The PDK used here is IHP SG13G2 with a modified .lib file: the timing, capacitance and power values were changed, while the .lef, .gds and wire RC files are unchanged. All results below are for the modified .lib, and differ from what the original PDK gives.

[src/rtl/sccb_seq_pkg.sv]
// Shared types and constants for the SCCB-over-CoreGPIO sequencer.
// SCCB_SEQ_READBACK_EN adds the GPIO_IN readback states.
package sccb_seq_pkg;

  typedef enum logic [2:0] {
    ST_IDLE,
    ST_SETUP,
    ST_ACCESS,
    ST_WAIT,
`ifdef SCCB_SEQ_READBACK_EN
    ST_READ_SETUP,
    ST_READ_ACCESS,
`endif
    ST_DONE
  } seq_state_e;

  localparam logic [7:0] DEF_GPIO_OUT_ADDR = 8'hA0;
  localparam logic [7:0] DEF_GPIO_IN_ADDR  = 8'h90;

  localparam int SIO_C_BIT = 0;
  localparam int SIO_D_BIT = 1;

  localparam int NUM_STEPS = 59;
  localparam int NUM_BITS  = 27;

  localparam logic [5:0] LAST_STEP = 6'(NUM_STEPS - 1);
  localparam logic [5:0] STOP_STEP = 6'(2 + 2 * NUM_BITS);

  // GPIO_OUT value for a given step: START pair, two steps per bit, STOP triple.
  function automatic logic [1:0] step_val(input logic [5:0] step,
                                          input logic [NUM_BITS-1:0] img);
    logic [1:0] v;
    logic [5:0] rel;
    logic       d;
    logic       c;
    rel = step - 6'd2;
    if (step == 6'd0) begin
      d = 1'b1; c = 1'b1;
    end else if (step == 6'd1) begin
      d = 1'b0; c = 1'b1;
    end else if (step < STOP_STEP) begin
      d = img[5'(NUM_BITS - 1) - rel[5:1]];
      c = rel[0];
    end else if (step == STOP_STEP) begin
      d = 1'b0; c = 1'b0;
    end else if (step == STOP_STEP + 6'd1) begin
      d = 1'b0; c = 1'b1;
    end else begin
      d = 1'b1; c = 1'b1;
    end
    v = 2'b00;
    v[SIO_D_BIT] = d;
    v[SIO_C_BIT] = c;
    return v;
  endfunction

endpackage

[src/rtl/apb_master_xfer.sv]
// Single-transfer APB master: a request strobe launches SETUP, cpl_o marks the completing edge.
// SCCB_SEQ_READBACK_EN adds read data capture.
module apb_master_xfer (
  input  logic        clk_i,
  input  logic        rst_i,
  input  logic        req_i,
  input  logic        write_i,
  input  logic [7:0]  addr_i,
  input  logic [31:0] wdata_i,
  input  logic        pready_i,
  input  logic        pslverr_i,
`ifdef SCCB_SEQ_READBACK_EN
  input  logic [31:0] prdata_i,
  output logic [31:0] rdata_o,
`endif
  output logic        psel_o,
  output logic        penable_o,
  output logic        pwrite_o,
  output logic [7:0]  paddr_o,
  output logic [31:0] pwdata_o,
  output logic        cpl_o,
  output logic        err_o
);

  logic        psel_q;
  logic        penable_q;
  logic        pwrite_q;
  logic [7:0]  paddr_q;
  logic [31:0] pwdata_q;

  assign cpl_o = psel_q & penable_q & pready_i;
  assign err_o = cpl_o & pslverr_i;

  always_ff @(posedge clk_i) begin
    if (rst_i) begin
      psel_q    <= 1'b0;
      penable_q <= 1'b0;
      pwrite_q  <= 1'b0;
      paddr_q   <= '0;
      pwdata_q  <= '0;
    end else if (req_i) begin
      psel_q    <= 1'b1;
      penable_q <= 1'b0;
      pwrite_q  <= write_i;
      paddr_q   <= addr_i;
      pwdata_q  <= wdata_i;
    end else if (cpl_o) begin
      psel_q    <= 1'b0;
      penable_q <= 1'b0;
    end else if (psel_q) begin
      penable_q <= 1'b1;
    end
  end

`ifdef SCCB_SEQ_READBACK_EN
  logic [31:0] rdata_q;

  always_ff @(posedge clk_i) begin
    if (rst_i) rdata_q <= '0;
    else if (cpl_o && !pwrite_q) rdata_q <= prdata_i;
  end

  // Bypass so the caller can act on the completing edge itself.
  assign rdata_o = (cpl_o && !pwrite_q) ? prdata_i : rdata_q;
`endif

  assign psel_o    = psel_q;
  assign penable_o = penable_q;
  assign pwrite_o  = pwrite_q;
  assign paddr_o   = paddr_q;
  assign pwdata_o  = pwdata_q;

endmodule

[src/rtl/sccb_gpio_sequencer.sv]
// SCCB 3-phase write engine driving SIO_C/SIO_D through a CoreGPIO output register.
// SCCB_SEQ_READBACK_EN enables GPIO_IN readback after every SIO_C-high write.
module sccb_gpio_sequencer
  import sccb_seq_pkg::*;
#(
  parameter int         HALF_CYC      = 250,
  parameter logic [7:0] GPIO_OUT_ADDR = DEF_GPIO_OUT_ADDR,
  parameter logic [7:0] GPIO_IN_ADDR  = DEF_GPIO_IN_ADDR
) (
  input  logic        PCLK,
  input  logic        PRESET,
  input  logic        start,
  input  logic [7:0]  dev_addr,
  input  logic [7:0]  reg_addr,
  input  logic [7:0]  wr_data,
  output logic        busy,
  output logic        done,
  output logic        err,
  output logic [7:0]  PADDR,
  output logic        PSEL,
  output logic        PENABLE,
  output logic        PWRITE,
  output logic [31:0] PWDATA,
`ifdef SCCB_SEQ_READBACK_EN
  input  logic [31:0] PRDATA,
`endif
  input  logic        PREADY,
  input  logic        PSLVERR
);

  localparam int             CW       = $clog2(HALF_CYC + 1);
  localparam logic [CW-1:0]  CNT_LOAD = CW'(HALF_CYC - 1);

  seq_state_e          state_q, state_d;
  logic [5:0]          step_q, step_d;
  logic [NUM_BITS-1:0] img_q, img_d;
  logic [CW-1:0]       cnt_q, cnt_d;
  logic                err_q, err_d;

  logic       req;
  logic       req_write;
  logic [1:0] req_val;
  logic [1:0] cur_val;
  logic       cpl;
  logic       xfer_err;
`ifdef SCCB_SEQ_READBACK_EN
  logic [31:0] rdata;
`endif

  always_ff @(posedge PCLK) begin
    if (PRESET) begin
      state_q <= ST_IDLE;
      step_q  <= '0;
      img_q   <= '0;
      cnt_q   <= '0;
      err_q   <= 1'b0;
    end else begin
      state_q <= state_d;
      step_q  <= step_d;
      img_q   <= img_d;
      cnt_q   <= cnt_d;
      err_q   <= err_d;
    end
  end

  always_comb begin
    state_d   = state_q;
    step_d    = step_q;
    img_d     = img_q;
    cnt_d     = cnt_q;
    err_d     = err_q;
    req       = 1'b0;
    req_write = 1'b1;
    cur_val   = step_val(step_q, img_q);
    req_val   = cur_val;
    unique case (state_q)
      ST_IDLE: begin
        if (start) begin
          img_d   = {dev_addr, 1'b1, reg_addr, 1'b1, wr_data, 1'b1};
          step_d  = '0;
          err_d   = 1'b0;
          req     = 1'b1;
          req_val = step_val(6'd0, img_d);
          state_d = ST_SETUP;
        end
      end
      ST_SETUP:  state_d = ST_ACCESS;
      ST_ACCESS: begin
        if (cpl) begin
          if (xfer_err) begin
            err_d   = 1'b1;
            state_d = ST_DONE;
          end
`ifdef SCCB_SEQ_READBACK_EN
          else if (cur_val[SIO_C_BIT]) begin
            req       = 1'b1;
            req_write = 1'b0;
            state_d   = ST_READ_SETUP;
          end
`endif
          else begin
            cnt_d   = CNT_LOAD;
            state_d = ST_WAIT;
          end
        end
      end
`ifdef SCCB_SEQ_READBACK_EN
      ST_READ_SETUP: state_d = ST_READ_ACCESS;
      ST_READ_ACCESS: begin
        if (cpl) begin
          if (xfer_err || (rdata[1:0] != cur_val)) begin
            err_d   = 1'b1;
            state_d = ST_DONE;
          end else begin
            cnt_d   = CNT_LOAD;
            state_d = ST_WAIT;
          end
        end
      end
`endif
      ST_WAIT: begin
        if (cnt_q == '0) begin
          if (step_q == LAST_STEP) begin
            state_d = ST_DONE;
          end else begin
            step_d  = step_q + 6'd1;
            req     = 1'b1;
            req_val = step_val(step_d, img_q);
            state_d = ST_SETUP;
          end
        end else begin
          cnt_d = cnt_q - 1'b1;
        end
      end
      ST_DONE: state_d = ST_IDLE;
      default: state_d = ST_IDLE;
    endcase
  end

  apb_master_xfer u_xfer (
    .clk_i     (PCLK),
    .rst_i     (PRESET),
    .req_i     (req),
    .write_i   (req_write),
    .addr_i    (req_write ? GPIO_OUT_ADDR : GPIO_IN_ADDR),
    .wdata_i   ({30'b0, req_val}),
    .pready_i  (PREADY),
    .pslverr_i (PSLVERR),
`ifdef SCCB_SEQ_READBACK_EN
    .prdata_i  (PRDATA),
    .rdata_o   (rdata),
`endif
    .psel_o    (PSEL),
    .penable_o (PENABLE),
    .pwrite_o  (PWRITE),
    .paddr_o   (PADDR),
    .pwdata_o  (PWDATA),
    .cpl_o     (cpl),
    .err_o     (xfer_err)
  );

  assign busy = (state_q != ST_IDLE);
  assign done = (state_q == ST_DONE);
  assign err  = done & err_q;

endmodule

[config.mk]
export PLATFORM = ihp-sg13g2
export DESIGN_NAME = sccb_gpio_sequencer
export DESIGN_NICKNAME = d
export VERILOG_FILES = /design/src/rtl/sccb_seq_pkg.sv /design/src/rtl/apb_master_xfer.sv /design/src/rtl/sccb_gpio_sequencer.sv
export SDC_FILE = /design/constraint.sdc
export NUM_CORES = 1
export LEC_CHECK = 0
export ABC_AREA = 1
export BUFFER_PORTS_ARGS = -buffer_cell sg13g2_buf_2
export CAP_MARGIN = 15
export CORE_MARGIN = 20
export CORE_UTILIZATION = 35
export DETAILED_ROUTE_END_ITERATION = 7
export GPL_ROUTABILITY_DRIVEN = 0
export LIB_FILES = /design/modified/sg13g2_stdcell_typ_1p20V_25C.lib
export PLACE_DENSITY = 0.58
export SETUP_SLACK_MARGIN = 0.2
export SKIP_LAST_GASP = 1
export SYNTH_ARGS = -nofsm -noshare
export SYNTH_HDL_FRONTEND = slang
export SYNTH_HIERARCHICAL = 1
export SYNTH_SLANG_ARGS = --single-unit
[constraint.sdc]
create_clock -name PCLK -period 4.1 [get_ports PCLK]
set_clock_uncertainty 0.2 [all_clocks]
set_input_delay 0.205 -clock PCLK [delete_from_list [all_inputs] [get_ports PCLK]]
set_output_delay 0.205 -clock PCLK [all_outputs]
set_load 0.01 [all_outputs]
[ihp-sg13g2_excerpts/config.mk]
# Some lines of ihp-sg13g2/config.mk
# The design's config.mk overrides what is set with ?=.
export DONT_USE_CELLS += \
sg13g2_lgcp_1 \
sg13g2_sighold \
sg13g2_slgcp_1 \
sg13g2_dfrbp_2
export IO_PLACER_V ?= Metal2
export IO_PLACER_H ?= Metal3
export MIN_ROUTING_LAYER    ?= Metal2
export MAX_ROUTING_LAYER    ?= Metal5
[ihp-sg13g2_excerpts/tech.lef]
# Some lines of ihp-sg13g2/lef/sg13g2_tech.lef
LAYER Metal2
  TYPE ROUTING ;
  DIRECTION VERTICAL ;
  PITCH 0.48 ;
  WIDTH 0.20 ;
END Metal2
LAYER Metal3
  TYPE ROUTING ;
  DIRECTION HORIZONTAL ;
  PITCH 0.42 ;
  WIDTH 0.20 ;
END Metal3
LAYER Metal4
  TYPE ROUTING ;
  DIRECTION VERTICAL ;
  PITCH 0.48 ;
  WIDTH 0.20 ;
END Metal4
LAYER Metal5
  TYPE ROUTING ;
  DIRECTION HORIZONTAL ;
  PITCH 0.42 ;
  WIDTH 0.20 ;
END Metal5
# Some lines of ihp-sg13g2/lef/sg13g2_stdcell.lef
SITE CoreSite
  CLASS CORE ;
  SIZE 0.48 BY 3.78 ;
END CoreSite
[ihp-sg13g2_excerpts/setRC.tcl]
# Some lines of ihp-sg13g2/setRC.tcl
# kohm/um and pF/um, for estimates until the routed wires are extracted.
set_layer_rc -layer Metal2 -resistance 2.53519E-03 -capacitance 1.69121E-04
set_layer_rc -layer Metal3 -resistance 1.54329E-03 -capacitance 1.82832E-04
set_layer_rc -layer Metal4 -resistance 6.31424E-04 -capacitance 1.66454E-04
set_layer_rc -layer Metal5 -resistance 6.84051E-04 -capacitance 8.57431E-05
set_wire_rc -signal -resistance 2.07259E-03 -capacitance 1.73072E-04
set_wire_rc -clock -resistance 2.48603E-03 -capacitance 1.44812E-04
[ihp-sg13g2_excerpts/modified/cells.lib]
/* modified .lib (not the original values) */
/* An excerpt, not the whole library; the values are the modified ones that the flow read. Cells:
   for some kinds of gate, the type with the most total area after synthesis (run 1). It also covers
   part of the worst setup path after layout (run 1). Delay tables are given for some arcs of that
   path, cut to the rows and columns near its slews and loads. Further tables are examples, with
   their first few index points only. Other cells, attributes and tables are omitted. */
/* /design/modified/sg13g2_stdcell_typ_1p20V_25C.lib (modified) */
library (sg13g2_stdcell_typ_1p20V_25C) {
  delay_model : table_lookup;
  capacitive_load_unit (1,pf);
  leakage_power_unit : "1pW";
  time_unit : "1ns";
  voltage_unit : "1V";
  input_threshold_pct_fall : 50;
  input_threshold_pct_rise : 50;
  nom_voltage : 1.2;
  output_threshold_pct_fall : 50;
  output_threshold_pct_rise : 50;
  slew_lower_threshold_pct_fall : 20;
  slew_lower_threshold_pct_rise : 20;
  slew_upper_threshold_pct_fall : 80;
  slew_upper_threshold_pct_rise : 80;
  power_lut_template (POWER_7x7ds1) {
    variable_1 : input_transition_time;
    variable_2 : total_output_net_capacitance;
  }
  lu_table_template (TIMING_DELAY_7x7ds1) {
    variable_1 : input_net_transition;
    variable_2 : total_output_net_capacitance;
  }
  power_lut_template (passive_POWER_7x1ds1) {
    variable_1 : input_transition_time;
  }
  cell (sg13g2_a21oi_1) {
    area : 9.072;
    cell_leakage_power : 61.8176;
    pin (Y) {
      direction : "output";
      function : "!((A1*A2)+B1)";
      max_capacitance : 0.3;
      timing () {
        related_pin : "A1";
        timing_sense : negative_unate;
        timing_type : combinational;
        cell_rise (TIMING_DELAY_7x7ds1) {
          index_1 ("0.0186, 0.0966");
          index_2 ("0.001, 0.0234");
          values ( \
            "0.0539467, 0.205508", \
            "0.083545, 0.242836" \
          );
        }
      }
      internal_power () {
        related_pin : "B1";
        rise_power (POWER_7x7ds1) {
          index_1 ("0.0186, 0.0966, 0.174");
          index_2 ("0.001, 0.0234, 0.039");
          values ( \
            "0.00169768, 0.0020364, 0.00200516", \
            "0.00165268, 0.00184801, 0.00188437", \
            "0.00176926, 0.00179006, 0.0018351" \
          );
        }
      }
    }
    pin (A1) {
      direction : "input";
      capacitance : 0.00409893;
    }
    pin (A2) {
      direction : "input";
      capacitance : 0.00414731;
    }
    pin (B1) {
      direction : "input";
      capacitance : 0.00391447;
    }
  }
  cell (sg13g2_and2_1) {
    area : 9.072;
    cell_leakage_power : 99.0792;
    pin (X) {
      direction : "output";
      function : "(A*B)";
      max_capacitance : 0.3;
    }
    pin (A) {
      direction : "input";
      capacitance : 0.00282224;
    }
    pin (B) {
      direction : "input";
      capacitance : 0.00281509;
    }
  }
  cell (sg13g2_and2_2) {
    area : 10.8864;
    pin (X) {
      direction : "output";
      function : "(A*B)";
      max_capacitance : 0.6;
      timing () {
        related_pin : "B";
        timing_sense : positive_unate;
        timing_type : combinational;
        cell_fall (TIMING_DELAY_7x7ds1) {
          index_1 ("0.0186, 0.0966, 0.174");
          index_2 ("0.001, 0.0468, 0.078");
          values ( \
            "0.0558727, 0.104378, 0.131031", \
            "0.0856095, 0.134766, 0.161446", \
            "0.106672, 0.157352, 0.184126" \
          );
        }
      }
    }
    pin (A) {
      direction : "input";
      capacitance : 0.00281789;
    }
    pin (B) {
      direction : "input";
      capacitance : 0.00283407;
    }
  }
  cell (sg13g2_buf_1) {
    area : 7.2576;
    pin (X) {
      direction : "output";
      function : "A";
      max_capacitance : 0.3;
      timing () {
        related_pin : "A";
        timing_sense : positive_unate;
        timing_type : combinational;
        cell_rise (TIMING_DELAY_7x7ds1) {
          index_1 ("0.0186, 0.0966, 0.174, 0.3294");
          index_2 ("0.0234, 0.039, 0.0648, 0.108");
          values ( \
            "0.100324, 0.138235, 0.200813, 0.305343", \
            "0.129828, 0.167801, 0.23028, 0.334971", \
            "0.148578, 0.186478, 0.249063, 0.353613", \
            "0.176352, 0.214182, 0.276483, 0.380911" \
          );
        }
      }
    }
    pin (A) {
      direction : "input";
      capacitance : 0.00346299;
    }
  }
  cell (sg13g2_buf_8) {
    area : 23.5872;
    cell_leakage_power : 332.491;
    pin (X) {
      direction : "output";
      function : "A";
      max_capacitance : 2.4;
    }
    pin (A) {
      direction : "input";
      capacitance : 0.0131056;
    }
  }
  cell (sg13g2_dfrbpq_1) {
    area : 48.9888;
    cell_leakage_power : 219.522;
    pin (Q) {
      direction : "output";
      function : "IQ";
      max_capacitance : 0.3;
      timing () {
        related_pin : "CLK";
        timing_sense : non_unate;
        timing_type : rising_edge;
        cell_fall (TIMING_DELAY_7x7ds1) {
          index_1 ("0.0186, 0.0966, 0.174");
          index_2 ("0.0234, 0.039");
          values ( \
            "0.232121, 0.270541", \
            "0.274007, 0.312579", \
            "0.302039, 0.340569" \
          );
        }
      }
    }
    pin (CLK) {
      direction : "input";
      capacitance : 0.00415452;
      internal_power () {
        rise_power (passive_POWER_7x1ds1) {
          index_1 ("0.0186, 0.0966, 0.174");
          values ( \
            "0.0110468, 0.0106605, 0.0106869" \
          );
        }
      }
    }
    pin (D) {
      direction : "input";
      capacitance : 0.00212943;
    }
    pin (RESET_B) {
      direction : "input";
      capacitance : 0.00762999;
    }
    ff (IQ,IQN) {
      clear : "RESET_B'";
      clocked_on : "CLK";
      next_state : "D";
    }
  }
  cell (sg13g2_inv_1) {
    area : 5.4432;
    cell_leakage_power : 40.322;
    pin (Y) {
      direction : "output";
      function : "!(A)";
      max_capacitance : 0.3;
      timing () {
        related_pin : "A";
        timing_sense : negative_unate;
        timing_type : combinational;
        cell_rise (TIMING_DELAY_7x7ds1) {
          index_1 ("0.0186, 0.0966, 0.174");
          index_2 ("0.0234, 0.039");
          values ( \
            "0.0747093, 0.112761", \
            "0.112094, 0.151661", \
            "0.141706, 0.185889" \
          );
        }
      }
    }
    pin (A) {
      direction : "input";
      capacitance : 0.00387106;
    }
  }
  cell (sg13g2_nand2_1) {
    area : 7.2576;
    cell_leakage_power : 34.1232;
    pin (Y) {
      direction : "output";
      function : "!(A*B)";
      max_capacitance : 0.3;
      internal_power () {
        related_pin : "B";
        rise_power (POWER_7x7ds1) {
          index_1 ("0.0186, 0.0966");
          index_2 ("0.001, 0.0234");
          values ( \
            "0.00128516, 0.00138236", \
            "0.00118465, 0.00129268" \
          );
        }
      }
    }
    pin (A) {
      direction : "input";
      capacitance : 0.00392486;
    }
    pin (B) {
      direction : "input";
      capacitance : 0.00405024;
    }
  }
  cell (sg13g2_nand2_2) {
    area : 10.8864;
    pin (Y) {
      direction : "output";
      function : "!(A*B)";
      max_capacitance : 0.6;
      timing () {
        related_pin : "A";
        timing_sense : negative_unate;
        timing_type : combinational;
        cell_fall (TIMING_DELAY_7x7ds1) {
          index_1 ("0.0966, 0.174");
          index_2 ("0.001, 0.0468, 0.078");
          values ( \
            "0.0525573, 0.183476, 0.256166", \
            "0.0652962, 0.22231, 0.29946" \
          );
        }
      }
    }
    pin (A) {
      direction : "input";
      capacitance : 0.0076046;
    }
    pin (B) {
      direction : "input";
      capacitance : 0.00776986;
    }
  }
  cell (sg13g2_nor2_1) {
    area : 7.2576;
    cell_leakage_power : 53.071;
    pin (Y) {
      direction : "output";
      function : "!(A+B)";
      max_capacitance : 0.3;
    }
    pin (A) {
      direction : "input";
      capacitance : 0.00364882;
    }
    pin (B) {
      direction : "input";
      capacitance : 0.00350287;
    }
  }
  cell (sg13g2_nor2_2) {
    area : 10.8864;
    pin (Y) {
      direction : "output";
      function : "!(A+B)";
      max_capacitance : 0.3;
      timing () {
        related_pin : "B";
        timing_sense : negative_unate;
        timing_type : combinational;
        cell_rise (TIMING_DELAY_7x7ds1) {
          index_1 ("0.0186, 0.0966, 0.174");
          index_2 ("0.039, 0.0648");
          values ( \
            "0.176869, 0.268108", \
            "0.219508, 0.311387", \
            "0.259159, 0.353567" \
          );
        }
      }
    }
    pin (A) {
      direction : "input";
      capacitance : 0.00696398;
    }
    pin (B) {
      direction : "input";
      capacitance : 0.00672518;
    }
  }
  cell (sg13g2_o21ai_1) {
    area : 9.072;
    cell_leakage_power : 43.0576;
    pin (Y) {
      direction : "output";
      function : "!((A1+A2)*B1)";
      max_capacitance : 0.3;
      timing () {
        related_pin : "A1";
        timing_sense : negative_unate;
        timing_type : combinational;
        cell_rise (TIMING_DELAY_7x7ds1) {
          index_1 ("0.0186, 0.0966, 0.174");
          index_2 ("0.001, 0.0234");
          values ( \
            "0.078873, 0.26388", \
            "0.112511, 0.302118", \
            "0.134383, 0.334843" \
          );
        }
      }
    }
    pin (A1) {
      direction : "input";
      capacitance : 0.00431558;
    }
    pin (A2) {
      direction : "input";
      capacitance : 0.00427597;
    }
    pin (B1) {
      direction : "input";
      capacitance : 0.00410833;
    }
  }
  cell (sg13g2_or2_1) {
    area : 9.072;
    cell_leakage_power : 82.7244;
    pin (X) {
      direction : "output";
      function : "(A+B)";
      max_capacitance : 0.3;
      timing () {
        related_pin : "A";
        timing_sense : positive_unate;
        timing_type : combinational;
        cell_rise (TIMING_DELAY_7x7ds1) {
          index_1 ("0.0186, 0.0966, 0.174");
          index_2 ("0.001, 0.0234");
          values ( \
            "0.0603124, 0.130905", \
            "0.100078, 0.17123", \
            "0.125722, 0.197804" \
          );
        }
      }
    }
    pin (A) {
      direction : "input";
      capacitance : 0.00343156;
    }
    pin (B) {
      direction : "input";
      capacitance : 0.003193;
    }
  }
  cell (sg13g2_tiehi) {
    area : 7.2576;
    cell_leakage_power : 22.6458;
    pin (L_HI) {
      direction : "output";
      function : "1";
    }
  }
  cell (sg13g2_xnor2_1) {
    area : 14.5152;
    cell_leakage_power : 74.0115;
    pin (Y) {
      direction : "output";
      function : "!(A^B)";
      max_capacitance : 0.3;
      timing () {
        related_pin : "A";
        timing_sense : non_unate;
        timing_type : combinational;
        cell_rise (TIMING_DELAY_7x7ds1) {
          index_1 ("0.0186, 0.0966, 0.174");
          index_2 ("0.001, 0.0234, 0.039");
          values ( \
            "0.0669072, 0.22929, 0.339907", \
            "0.100783, 0.268857, 0.379921", \
            "0.121828, 0.303031, 0.415055" \
          );
        }
      }
    }
    pin (A) {
      direction : "input";
      capacitance : 0.00787051;
    }
    pin (B) {
      direction : "input";
      capacitance : 0.00712363;
    }
  }
}
(results with the modified .lib)
* Yosys cells after proc, flatten, opt, wreduce, memory -nomap -nowiden
Cells that the tools add are included.
** Storage, ports and cells
- Output and inout port bits :: 46
- Logic and storage cells :: 107
- Bits in registers :: 51
** Operators by class
- Add/subtract/negate cells :: 6
- Reductions and logical operators :: 15
- Bitwise logic cells :: 4
- Muxes and demuxes :: 50
- Magnitude comparators :: 4
- Equality and inequality tests :: 18
** Operator list (number)
- equality test 6 bit, second input constant :: 5
- two-way mux 1 bit :: 28
- two-way mux 8 bit :: 3
- two-way mux 6 bit :: 3
- case mux 8 bit (2 select lines) :: 1
- two-way mux 3 bit :: 5
- equality test 6 x 1 -> 1 bit, second input constant :: 2
- zero test 6 bit :: 2
- < comparator 5 x 6 -> 1 bit, second input constant :: 2
- < comparator 6 bit, second input constant :: 2
- case mux 3 bit (4 select lines) :: 1
- case mux 6 bit (2 select lines) :: 1
- AND reduction 4 bit :: 3
- subtractor 6 x 2 -> 6 bit, second input constant :: 2
- binary-select mux 1 bit (select 5 bit) :: 2
- != test 2 bit, second input constant :: 5
- subtractor 5 bit, first input constant :: 2
- zero test 8 bit :: 1
- nonzero test 2 bit :: 4
- subtractor 8 x 1 -> 8 bit, second input constant :: 1
- adder 6 x 1 -> 6 bit, second input constant :: 1
- equality test 3 x 2 -> 1 bit, second input constant :: 2
- two-way mux 2 bit :: 3
- bitwise AND 1 bit :: 4
- other kinds (10) :: 12

* Logic depth before layout (Yosys ltp)
Gate-level depths: netlist (run 1).
- Word-level depth :: 11
- Depth in mapped cells :: 17
- Gate-level depth less buffers :: 16

* Cells and area by module
The synthesis (run 1) kept the hierarchy.
** By module, submodules not included
- sccb_gpio_sequencer :: times used 1, cells each 399, seq. area each 2106.5 um^2, area each 5038.4 um^2
- apb_master_xfer :: times used 1, cells each 191, seq. area each 2106.5 um^2, area each 3371.2 um^2

* Worst setup path before layout (run 1)
No wires, ideal clock.
- Path kind :: reg-to-reg
- From :: reg cnt_q[0]
- To :: reg, netlist name u_xfer/paddr_o[5]
- Cell stages (with the launch flop) :: 15
- Buffers on the path :: 2
- Setup slack :: 2.151 ns
- Period minus slack after synthesis :: 1.949 ns
- Library setup time :: 0.143 ns
- Required time :: 3.757 ns
- Arrival :: 1.607 ns
- Cell sequence :: dfrbpq_1 nor2_2 nand2_2 nor2_2 nand2_2 nor2_2 nand2b_2 nor2_2 and2_2 buf_8 nor2_2 inv_1 buf_4 nand2_1 a21oi_1
** Between the ends
- Cells in the longest elaborated chain, start to end :: 3
** RTL lines
- start, declared :: RTL line sccb_gpio_sequencer.sv:37 : logic [CW-1:0] cnt_q, cnt_d;
- start signal, assigned :: RTL line sccb_gpio_sequencer.sv:61 : cnt_q <= cnt_d;
- zero test 8 bit :: RTL line sccb_gpio_sequencer.sv:122 : if (cnt_q == '0) begin
- two-way mux 1 bit :: RTL line sccb_gpio_sequencer.sv:122
- case mux 1 bit (2 select lines) :: RTL line sccb_gpio_sequencer.sv:76 : unique case (state_q)
- net req :: RTL line sccb_gpio_sequencer.sv:40 : logic req;
The timed path passes the listed nets, and every way through them passes these cells.
A chain may end at the register's enable or synchronous reset.

* The excerpt's cells in the synthesized netlist (run 1)
** Instances and area
- dfrbpq_1 :: number 86, area 4213.0 um^2
- nand2_1 :: number 174, area 1262.8 um^2
- a21oi_1 :: number 88, area 798.3 um^2
- o21ai_1 :: number 38, area 344.7 um^2
- inv_1 :: number 56, area 304.8 um^2
- nor2_1 :: number 20, area 145.2 um^2
- buf_8 :: number 5, area 117.9 um^2
- and2_1 :: number 12, area 108.9 um^2
- buf_1 :: number 14, area 101.6 um^2
- nand2_2 :: number 8, area 87.1 um^2
- nor2_2 :: number 7, area 76.2 um^2
- tiehi :: number 2, area 14.5 um^2
- xnor2_1 :: number 1, area 14.5 um^2
- and2_2 :: number 1, area 10.9 um^2
- or2_1 :: number 1, area 9.1 um^2
- types not in the excerpt (17) :: number 77, area 800.0 um^2
- all cells :: number 590, area 8409.6 um^2

* Worst setup path after layout (run 1), arc by arc
With extracted wires. A load is pins plus wire; the timer also models wire resistance, so a delay can differ from the table's value at that load.
** Start of the path
- Path kind :: reg-to-reg
- Launch clock arrival :: 0.3016 ns
** Arcs
- dfrbpq_1 :: timing arc CLK to Q, edges rise to fall, input wire delay 0.0000 ns, slew at the input 0.0287 ns, output load 0.0242 pF, cell delay 0.2393 ns, arrival at the output 0.5409 ns
- inv_1 :: timing arc A to Y, edges fall to rise, input wire delay 0.0004 ns, slew at the input 0.0890 ns, output load 0.0388 pF, cell delay 0.1472 ns, arrival at the output 0.6885 ns
- nand2_2 :: timing arc A to Y, edges rise to fall, input wire delay 0.0004 ns, slew at the input 0.1445 ns, output load 0.0309 pF, cell delay 0.1560 ns, arrival at the output 0.8450 ns
- nor4_2 :: timing arc C to Y, edges fall to rise, input wire delay 0.0003 ns, slew at the input 0.1318 ns, output load 0.0131 pF, cell delay 0.2401 ns, arrival at the output 1.0854 ns
- nor2_1 :: timing arc B to Y, edges rise to fall, input wire delay 0.0002 ns, slew at the input 0.2107 ns, output load 0.0078 pF, cell delay 0.1109 ns, arrival at the output 1.1965 ns
- and2_2 :: timing arc B to X, edges fall to fall, input wire delay 0.0000 ns, slew at the input 0.0776 ns, output load 0.0376 pF, cell delay 0.1172 ns, arrival at the output 1.3137 ns
- nor2_2 :: timing arc B to Y, edges fall to rise, input wire delay 0.0004 ns, slew at the input 0.0546 ns, output load 0.0393 pF, cell delay 0.1974 ns, arrival at the output 1.5114 ns
- inv_1 :: timing arc A to Y, edges rise to fall, input wire delay 0.0006 ns, slew at the input 0.2140 ns, output load 0.0449 pF, cell delay 0.2003 ns, arrival at the output 1.7123 ns
- inv_8 :: timing arc A to Y, edges fall to rise, input wire delay 0.0005 ns, slew at the input 0.1527 ns, output load 0.0137 pF, cell delay 0.0376 ns, arrival at the output 1.7505 ns
- buf_1 :: timing arc A to X, edges rise to rise, input wire delay 0.0000 ns, slew at the input 0.0314 ns, output load 0.0369 pF, cell delay 0.1376 ns, arrival at the output 1.8882 ns
- buf_1 :: timing arc A to X, edges rise to rise, input wire delay 0.0004 ns, slew at the input 0.1353 ns, output load 0.0408 pF, cell delay 0.1812 ns, arrival at the output 2.0698 ns
- buf_1 :: timing arc A to X, edges rise to rise, input wire delay 0.0006 ns, slew at the input 0.1494 ns, output load 0.0414 pF, cell delay 0.1860 ns, arrival at the output 2.2564 ns
- buf_1 :: timing arc A to X, edges rise to rise, input wire delay 0.0007 ns, slew at the input 0.1515 ns, output load 0.0324 pF, cell delay 0.1648 ns, arrival at the output 2.4220 ns
- nand2_1 :: timing arc A to Y, edges rise to fall, input wire delay 0.0003 ns, slew at the input 0.1203 ns, output load 0.0078 pF, cell delay 0.1006 ns, arrival at the output 2.5228 ns
- a21oi_1 :: timing arc A1 to Y, edges fall to rise, input wire delay 0.0001 ns, slew at the input 0.0760 ns, output load 0.0043 pF, cell delay 0.0986 ns, arrival at the output 2.6214 ns
** End of the path
- Arrival :: 2.6215 ns
- Required time :: 4.0812 ns
- Setup slack :: 1.4597 ns

(results with the modified .lib)
==> impl_metrics.json, run 1 <==
{
  "path_class": "reg -> reg",
  "nWellTaps": 0,
  "grt_pass1_wl_mm": 26.96,
  "vias": 4290,
  "synth-simple-area-share_pct": 27.49,
  "rows": 40,
  "slowest_stage": "dfrbpq_1",
  "worst-path-buf-inv": 7,
  "syn2layout_area_growth_pct": 33.42,
  "first_iter_violations": 253,
  "avgRoutedWirePerCell_um": 19.77,
  "dp_hpwl_mm": 13.31,
  "final_max_slew_viol_count": 0,
  "irDropWorstVdd_v": 0.004094,
  "cts_resized": 0,
  "drt-total-wl_mm": 16.87,
  "synth_xor_area_share_pct": 0.1726,
  "nets": 874,
  "crit_top_cell": "buf_1",
  "overflow": 0,
  "remaining_drc_errors": 0,
  "setup_tns_ns": 0,
  "synth_compound_area_share_pct": 14.28,
  "grt_setup_unrepaired": "false",
  "fmax_ghz": 0.3788,
  "cp.arrival_ns": 2.62,
  "drive_gt1_share_pct": 14.42,
  "cp_data_required_time_ns": 4.08,
  "syn_avg_cell_area_um2": 14.25,
  "cts_tree": "done",
  "clock_path_buffers": 2,
  "clk_latency_ns": 0.31,
  "synth-seq-area-share_pct": 50.10,
  "outcome": "complete, but fails checks",
  "path_max_fanout": 8,
  "design_area_um2": 11220,
  "powerDensity_nw_per_um2": 259.1,
  "netlist_top_cells_count": "174 x nand2_1, 88 x a21oi_1, 86 x dfrbpq_1",
  "die_area_um2": 38030,
  "slew_headroom_pct": 87.75,
  "die_width_um": 195.0,
  "synth_most_common_cell": "nand2_1",
  "vias_per_cell": 5.029,
  "ys_ff_latch": 86,
  "synthTopCellsByArea": "dfrbpq_1 50%, nand2_1 15%, a21oi_1 9.5%",
  "synth_cells": 590,
  "synth_mux_area_share_pct": 0,
  "grt_pass1_vias": 4514,
  "cts.sinks": 86,
  "critical-path-top-delay-family": "buffers and inverters",
  "path_cells": "inv_1, nand2_2, nor4_2, nor2_1, and2_2, nor2_2, inv_1, inv_8, buf_1, buf_1, buf_1, buf_1, nand2_1, a21oi_1",
  "drv_cap": 0,
  "synth_comb_area_leader": "simple AND/OR/NAND/NOR gates",
  "drtPass1Iterations": 4,
  "fillers": 1447,
  "numCtsBuffers": 17,
  "fanout_violations": 1,
  "hold_viol": 0,
  "antenna_cells": 0,
  "fp.dieH_um": 195.0,
  "ys.flop_type": "dfrbpq_1",
  "slowest_delay_ns": 0.24,
  "portBuffers": 74,
  "root_buffer": "buf_8",
  "violations": "max-fanout violations",
  "start_util_pct": 35.99,
  "finalCritPeriodShare_pct": 64.40,
  "worst_pin_slew_ns": 0.3071,
  "clk_pin_slew_ns": 0.03,
  "cts_max_level": 4,
  "synth_top_area_cell": "dfrbpq_1",
  "synth_top_area_share_pct": 50.10,
  "dpl_cell_area_um2": 9939,
  "setup.worst_path.end_class": "flop",
  "ant_nets": 0,
  "antenna_found_initial": 0,
  "grt_usage_pct": 6.022,
  "period_needed_ns": 2.640,
  "startpoint_type": "flop",
  "hold_class": "reg -> reg",
  "p_leak_nw": 327.0,
  "core_area_um2": 23370,
  "ioPinCount": 75,
  "ys_warn_count": 4,
  "syn_area_um2": 8410,
  "synth.distinct_cells": 32,
  "grt_start_max_net_pins": 17,
  "setup_viol": 0
}
[area by class of cell]
class / instances / area [µm²] / share of cell area (%)
tie cells: 125 / 907.2 / 8.085
repair buffers: 140 / 1395 / 12.44
inverters: 59 / 337.5 / 3.008
multi-input cells: 416 / 3527 / 31.44
clock buffers: 27 / 840.1 / 7.487
flip-flops and latches: 86 / 4213 / 37.55
[report_power, final]
group / switching, mW / internal, mW
logic: 0.489 / 0.169
clock network: 0.372 / 0.357
registers: 0.104 / 1.42
[per-stage QoR]
stage | setup WS, ns | total power, mW | util (%) | hold slack [ns] | instances
floorplan | 2.151 | 1.996 | - | 0.06725 | 712
global placement | 1.586 | 2.170 | 42.53 | 0.1480 | 799
detailed placement | 1.474 | 2.184 | 42.53 | 0.1554 | 799
CTS | 1.423 | 2.939 | 48.01 | 0.1411 | 853
global route | 1.316 | 3.069 | 48.01 | 0.1088 | 853
finish | 1.460 | 2.907 | 48.01 | 0.1571 | 853
[kinds of logic after synthesis]
| logic type | Yosys count |
|---|---|
| AOI/OAI and AO/OA | 131 |
| xor gates and xnor gates | 1 |
| buffers and inverters | 85 |
| DFF | 86 |
| other | 3 |
| and+or+nand+nor | 284 |
[worst reg2reg max path, delay by kind of cell (launching register included)]
family | cells | stage delay [ns]
flip-flops | 1 | 0.24
buffers and inverters | 7 | 1.07
AND/OR/NAND/NOR | 6 | 0.93
AO/OA/AOI/OAI | 1 | 0.10
[registers in the layout, indices dropped and copies added (netlist names)]
| name | flops |
|---|---|
| cnt_q | 8 |
| err_q | 1 |
| img_q | 25 |
| state_q | 3 |
| step_q | 6 |
| u_xfer/paddr_o | 8 |
| u_xfer/penable_o | 1 |
| u_xfer/psel_o | 1 |
| u_xfer/pwdata_o | 32 |
| u_xfer/pwrite_o | 1 |
[layout by cell type, fill, tap and decap left out, types with 12 or more instances in the layout]
master	instances
nand2_1	174
tiehi	89
a21oi_1	88
dfrbpq_1	86
buf_2	84
inv_1	56
buf_1	39
o21ai_1	38
tielo	36
nand3_1	33
dlygate4sd3_1	27
nor2_1	20
buf_16	16
and2_1	12
[routing by layer]
layer / GRT usage [%] / up-vias / wire length, µm / share of wire (%)
Metal1: - / 2372 / - / -
Metal2: 15.07 / 1861 / 9278 / 55
Metal3: 9.621 / 57 / 7297 / 43
Metal4: 0 / 0 / 290 / 1.7
Metal5: 0 / - / 0 / 0
[final timing paths]
check	start	end	slack (ns)	cells past startpoint
setup / recovery	step_q[0]	u_xfer/pwdata_o[31]	1.46	14
hold / removal	u_xfer/pwdata_o[13]	u_xfer/pwdata_o[13]	0.16	2
setup reg to reg	step_q[0]	u_xfer/pwdata_o[31]	1.46	14
hold reg to reg	u_xfer/pwdata_o[13]	u_xfer/pwdata_o[13]	0.16	2
[repair_timing]
item,in CTS,in global routing
endpoints found under the hold margin,29,0
hold buffers,27,0
setup buffers,0,0
Note: power is estimated with default switching activity, not from simulation.
==> run 2: changes to the inputs <==
PLACE_DENSITY = 0.6   (was 0.58)
clock period = 2.4 ns   (was 4.1 ns; I/O delays follow)
(results with the modified .lib)
==> run 2 against run 1 <==
The flow still finishes with violations (max-fanout violations). Non-clock buffer count grew 9. Count of clock-buffer cells in the layout is the same. Combinational power grew 75%. Sequential cell count is the same. Register-to-register slack lost 1.1 ns. Wire length grew 0.63%. Total power grew 71%. Hold slack lost 0.081 ns. Clock power grew 70%. First-iteration DRC count shrank 40%. Core utilization grew 0.38 points. Highest routed layer unchanged.
==> impl_metrics.json, run 2 (synthesis results as in run 1) <==
{
  "ant_nets": 0,
  "drive_gt1_share_pct": 15.43,
  "period_needed_ns": 2.046,
  "die_area_um2": 38030,
  "worst_slack_ns": 0.3543,
  "fmax_ghz": 0.4888,
  "place_inst": 800,
  "violations": "max-fanout violations",
  "numCtsBuffers": 17,
  "irDropWorstVdd_v": 0.01606,
  "cp.arrival_ns": 2.01,
  "hold_class": "in -> reg",
  "vias_per_cell": 4.934,
  "syn2layout_area_growth_pct": 34.48,
  "layout_common_cells": "173 x nand2_1, 89 x buf_2, 89 x tiehi",
  "setup_tns_ns": 0,
  "cp_data_required_time_ns": 2.36,
  "outcome": "complete, but fails checks",
  "portBuffers": 74,
  "p_seq_share_pct": 52.0,
  "cts.sinks": 86,
  "powerDensity_nw_per_um2": 440.6,
  "final_util_pct": 48.39,
  "clk_pin_slew_ns": 0.03,
  "gr-usage-metal3_pct": 9.478,
  "setup.worst_path.end_class": "flop",
  "final_common_cell": "nand2_1",
  "fp.dieH_um": 195.0,
  "final_max_slew_viol_count": 0,
  "antenna_cells": 0,
  "rows": 40,
  "path_class": "reg -> reg",
  "p_int_mw": 3.329,
  "worst_pin_slew_ns": 0.3179,
  "clk_latency_ns": 0.31,
  "startpoint_type": "flop",
  "place_ws_ns": 0.1526,
  "grt_pass1_wl_mm": 27.15,
  "grt_start_max_net_pins": 17,
  "ioPinCount": 75,
  "grt_pass1_vias": 4431,
  "slew_headroom_pct": 87.32,
  "r2r-end": "u_xfer/pwdata_o[17]",
  "pwr-share-comb_pct": 23.1,
  "finalCritPeriodShare_pct": 85.24,
  "p_leak_nw": 325.7,
  "nets": 883,
  "cts_max_level": 4,
  "grt_setup_unrepaired": "true",
  "vias": 4253,
  "overflow": 0,
  "p_sw_share_pct": 33.19,
  "dpl_cell_area_um2": 9947,
  "reg2regPathDepth": 12,
  "clock_path_buffers": 2,
  "finalNonFillerCells": 862,
  "root_buffer": "buf_8",
  "reg2reg_slack_ns": 0.35,
  "nWellTaps": 0,
  "path_max_fanout": 8,
  "drt-total-wl_mm": 16.97,
  "first_iter_violations": 151,
  "drtPass1Iterations": 4,
  "grt_usage_pct": 6.070,
  "top_usage_layer": "Metal2",
  "dp_hpwl_mm": 13.10,
  "largest_register_ffs": 32,
  "endpoint": "u_xfer/pwdata_o[17]",
  "setup_viol": 0,
  "die_width_um": 195.0,
  "antenna_found_initial": 0,
  "use_metal4_pct": 0,
  "avgRoutedWirePerCell_um": 19.69,
  "whs_ns": 0.07660,
  "remaining_drc_errors": 0,
  "grtUsagemetal2_pct": 15.48,
  "power_mw": 4.983,
  "core_area_um2": 23370,
  "design_area_um2": 11310,
  "start_util_pct": 35.99,
  "startpoint": "step_q[4]",
  "p_sw_mw": 1.654,
  "fanout_violations": 1,
  "drv_cap": 0,
  "cts_tree": "done",
  "r2r-start": "step_q[4]",
  "hold_viol": 0,
  "pwr-share-clk_pct": 24.9
}
==> run 2: final cells by class <==
cell class                 instances  area [µm²]
clock buffer                      27       840.1
fill                            1431       12060
inverter                          59       344.7
multi-input combinational        416        3533
sequential                        86        4215
tie                              125       907.2
timing repair buffer             149        1470
==> run 2: layer usage <==
metal	routed length (µm)	vias up
Metal2	9395	1822
Metal5	0	-
Metal4	267	0
Metal3	7309	44
Metal1	-	2387
==> run 2: repair_timing <==
item | CTS | global route
setup endpoints to repair | 11 | 36
pin swaps | 0 | 3
hold endpoints to repair | 40 | 0
hold buffers | 27 | 0
gates resized for setup | 1 | 10
setup buffers | 0 | 8
==> run 2: worst min path at each step <==
stage,startpoint,cells past startpoint,slack (ns),end
floorplan,PRESET,1,-0.02,err_q
global placement,wr_data[5],3,0.09,img_q[6]
detailed placement,wr_data[5],3,0.1,img_q[6]
CTS,PSLVERR,5,0.07,state_q[2]
global route,PSLVERR,5,0.09,err_q
finish,PSLVERR,5,0.08,state_q[2]
==> run 2: power groups by stage <==
| stage | Clock, mW | Combinational (mW) | Sequential, mW |
|---|---|---|---|
| 2_1_floorplan | 0 | 0.815 | 2.60 |
| 3_3_place_gp | 0 | 1.10 | 2.61 |
| 3_5_place_dp | 0 | 1.11 | 2.61 |
| 4_1_cts | 1.27 | 1.14 | 2.60 |
| 5_1_grt | 1.33 | 1.31 | 2.62 |
| 6_report | 1.24 | 1.15 | 2.59 |
==> run 2: critical path: stages, from the launching register on <==
cell and delay, ns:
dfrbpq_1 0.27, inv_1 0.10, nor2_2 0.14, inv_1 0.08, nor4_2 0.21, nor2_1 0.13, and2_2 0.13, nor2_2 0.20
inv_4 0.09, inv_8 0.04, buf_2 0.11, nand2_1 0.09, a21oi_1 0.11
==> run 3: changes to the inputs <==
PLACE_DENSITY = 0.58   (was 0.6)
clock period = 2.5 ns   (was 2.4 ns; I/O delays follow)
(results with the modified .lib)
==> run 3 against run 2 <==
The run still ends with max-fanout violations unresolved. Combinational power down 5%. Register-to-register slack improved by 0.06 ns. Setup slack gained 0.061 ns. Sequential cell count unchanged. Critical path depth up 3. Sequential share of layout area rose by 0.24 points. Highest routed layer unchanged. Via count up 1.1%. Critical endpoint is now u_xfer/pwdata_o[1]. Hold slack better by 0.014 ns. Maximum frequency shrank 1.9%. Cell count shrank 1.0%. Core utilization decreased by 0.33 points. Total power down 4.2%. Critical path type unchanged.
==> impl_metrics.json, run 3 (synthesis results as in run 1) <==
{
  "ant_nets": 0,
  "die_area_um2": 38030,
  "grt_pass1_vias": 4493,
  "dp_hpwl_mm": 13.49,
  "ioPinCount": 75,
  "finalCritPeriodShare_pct": 83.39,
  "drt-total-wl_mm": 17.03,
  "core_area_um2": 23370,
  "wl_metal4_um": 254,
  "first_iter_violations": 158,
  "metal3WireLength_mm": 7.373,
  "metal2_length_mm": 9.405,
  "vias_per_cell": 5.039,
  "cts_max_level": 4,
  "path_cells": "buf_1, and2_1, nand3_1, nand2_1, and3_1, nor2_1, nand2_1, nand2_1, nand2_1, nand2_1, nand3_1, nand2_1, nand2_1, nand2_1, a21oi_1",
  "antenna_found_initial": 0,
  "largest_register_ffs": 32,
  "holdPathEnd": "err_q",
  "antenna_cells": 0,
  "slowest_stage": "dfrbpq_1",
  "r2r-start": "step_q[2]",
  "irDropWorstVdd_v": 0.01457,
  "grt_pass1_wl_mm": 27.76,
  "nets": 874,
  "slew_headroom_pct": 88.45,
  "fanout_violations": 1,
  "worst_slack_ns": 0.4154,
  "setup.worst_path.end_class": "flop",
  "reg2regPathDepth": 15,
  "path_class": "reg -> reg",
  "vias": 4298,
  "nWellTaps": 0,
  "grt_usage_pct": 6.212,
  "numCtsBuffers": 17,
  "hold_depth": 5,
  "whs_ns": 0.09053,
  "portBuffers": 74,
  "cts_tree": "done",
  "hold_class": "in -> reg",
  "drive_gt1_share_pct": 14.89,
  "violations": "max-fanout violations",
  "clk_pin_slew_ns": 0.03,
  "crit_top_cell": "nand2_1",
  "reg2reg_slack_ns": 0.42,
  "final_common_cell": "nand2_1",
  "start_util_pct": 35.99,
  "cp.arrival_ns": 2.06,
  "grt_setup_unrepaired": "false",
  "critical-path-top-delay-family": "simple AND/OR/NAND/NOR gates",
  "clk_latency_ns": 0.31,
  "p_leak_nw": 327.6,
  "grt_start_max_net_pins": 17,
  "powerDensity_nw_per_um2": 424.9,
  "path_max_fanout": 6,
  "remaining_drc_errors": 0,
  "clock_path_buffers": 2,
  "die_width_um": 195.0,
  "avgRoutedWirePerCell_um": 19.97,
  "place_inst": 798,
  "outcome": "complete, but fails checks",
  "finalNonFillerCells": 853,
  "cts.sinks": 86,
  "place_ws_ns": 0.2343,
  "r2r-end": "u_xfer/pwdata_o[1]",
  "layout_common_cells": "174 x nand2_1, 89 x tiehi, 88 x a21oi_1",
  "worst_pin_slew_ns": 0.2897,
  "slowest_delay_ns": 0.26,
  "drtPass1Iterations": 4,
  "overflow": 0,
  "syn2layout_area_growth_pct": 33.55,
  "hold_start": "PSLVERR",
  "fmax_ghz": 0.4797,
  "rows": 40,
  "period_needed_ns": 2.085,
  "startpoint_type": "flop",
  "root_buffer": "buf_8",
  "cp_data_required_time_ns": 2.47,
  "final_max_slew_viol_count": 0,
  "power_mw": 4.772,
  "hold_viol": 0,
  "setup_viol": 0,
  "drv_cap": 0,
  "fp.dieH_um": 195.0,
  "worst-path-buf-inv": 1,
  "setup_tns_ns": 0
}
run 3: layout make-up:
class                      count  area, µm²
fill                        1438      12140
inverter                      59      342.9
clock buffer                  27      840.1
timing repair buffer         140       1401
sequential                    86       4213
tie                          125      907.2
multi-input combinational    416       3527
run 3: worst reg2reg max path, delay by kind of cell (launching register included):
| family | cells | stage delay, ns |
|---|---|---|
| DFF | 1 | 0.26 |
| AOI/OAI and AO/OA | 1 | 0.09 |
| buffers and inverters | 1 | 0.16 |
| and+or+nand+nor | 13 | 1.24 |
run 3: stage by stage:
stage,area [µm²],util (%)
floorplan,9295,-
global placement,9936,42.52
detailed placement,9936,42.52
CTS,11220,48.00
global route,11230,48.06
finish,11230,48.06
run 3: power breakdown:
group / total (mW) / switching [mW] / internal, mW
combinational: 1.09 / 0.806 / 0.282
clock: 1.19 / 0.609 / 0.584
sequential: 2.49 / 0.168 / 2.32
run 3: worst max path at each step:
stage / start / to / slack [ns] / cells past startpoint
after CTS: step_q[0] / u_xfer/pwdata_o[2] / 0.24 / 12
after detailed placement: step_q[0] / u_xfer/pwdata_o[2] / 0.23 / 12
final: step_q[2] / u_xfer/pwdata_o[1] / 0.42 / 15
after global placement: step_q[0] / u_xfer/pwdata_o[5] / 0.33 / 12
after global routing: step_q[1] / u_xfer/pwdata_o[1] / 0.20 / 16
after floorplan: cnt_q[0] / u_xfer/paddr_o[5] / 0.55 / 14
run 3: routing by layer:
layer | up-vias | track usage (%) | share of wire [%]
Metal5 | - | 0 | 0
Metal2 | 1885 | 15.53 | 55
Metal1 | 2371 | - | -
Metal3 | 42 | 9.943 | 43
Metal4 | 0 | 0 | 1.5
run 3: timing repair:
item	in CTS	in global routing
setup buffers	0	1
hold endpoints to repair	35	0
hold buffers	27	0
setup endpoints to repair	0	33
resized for setup	0	3
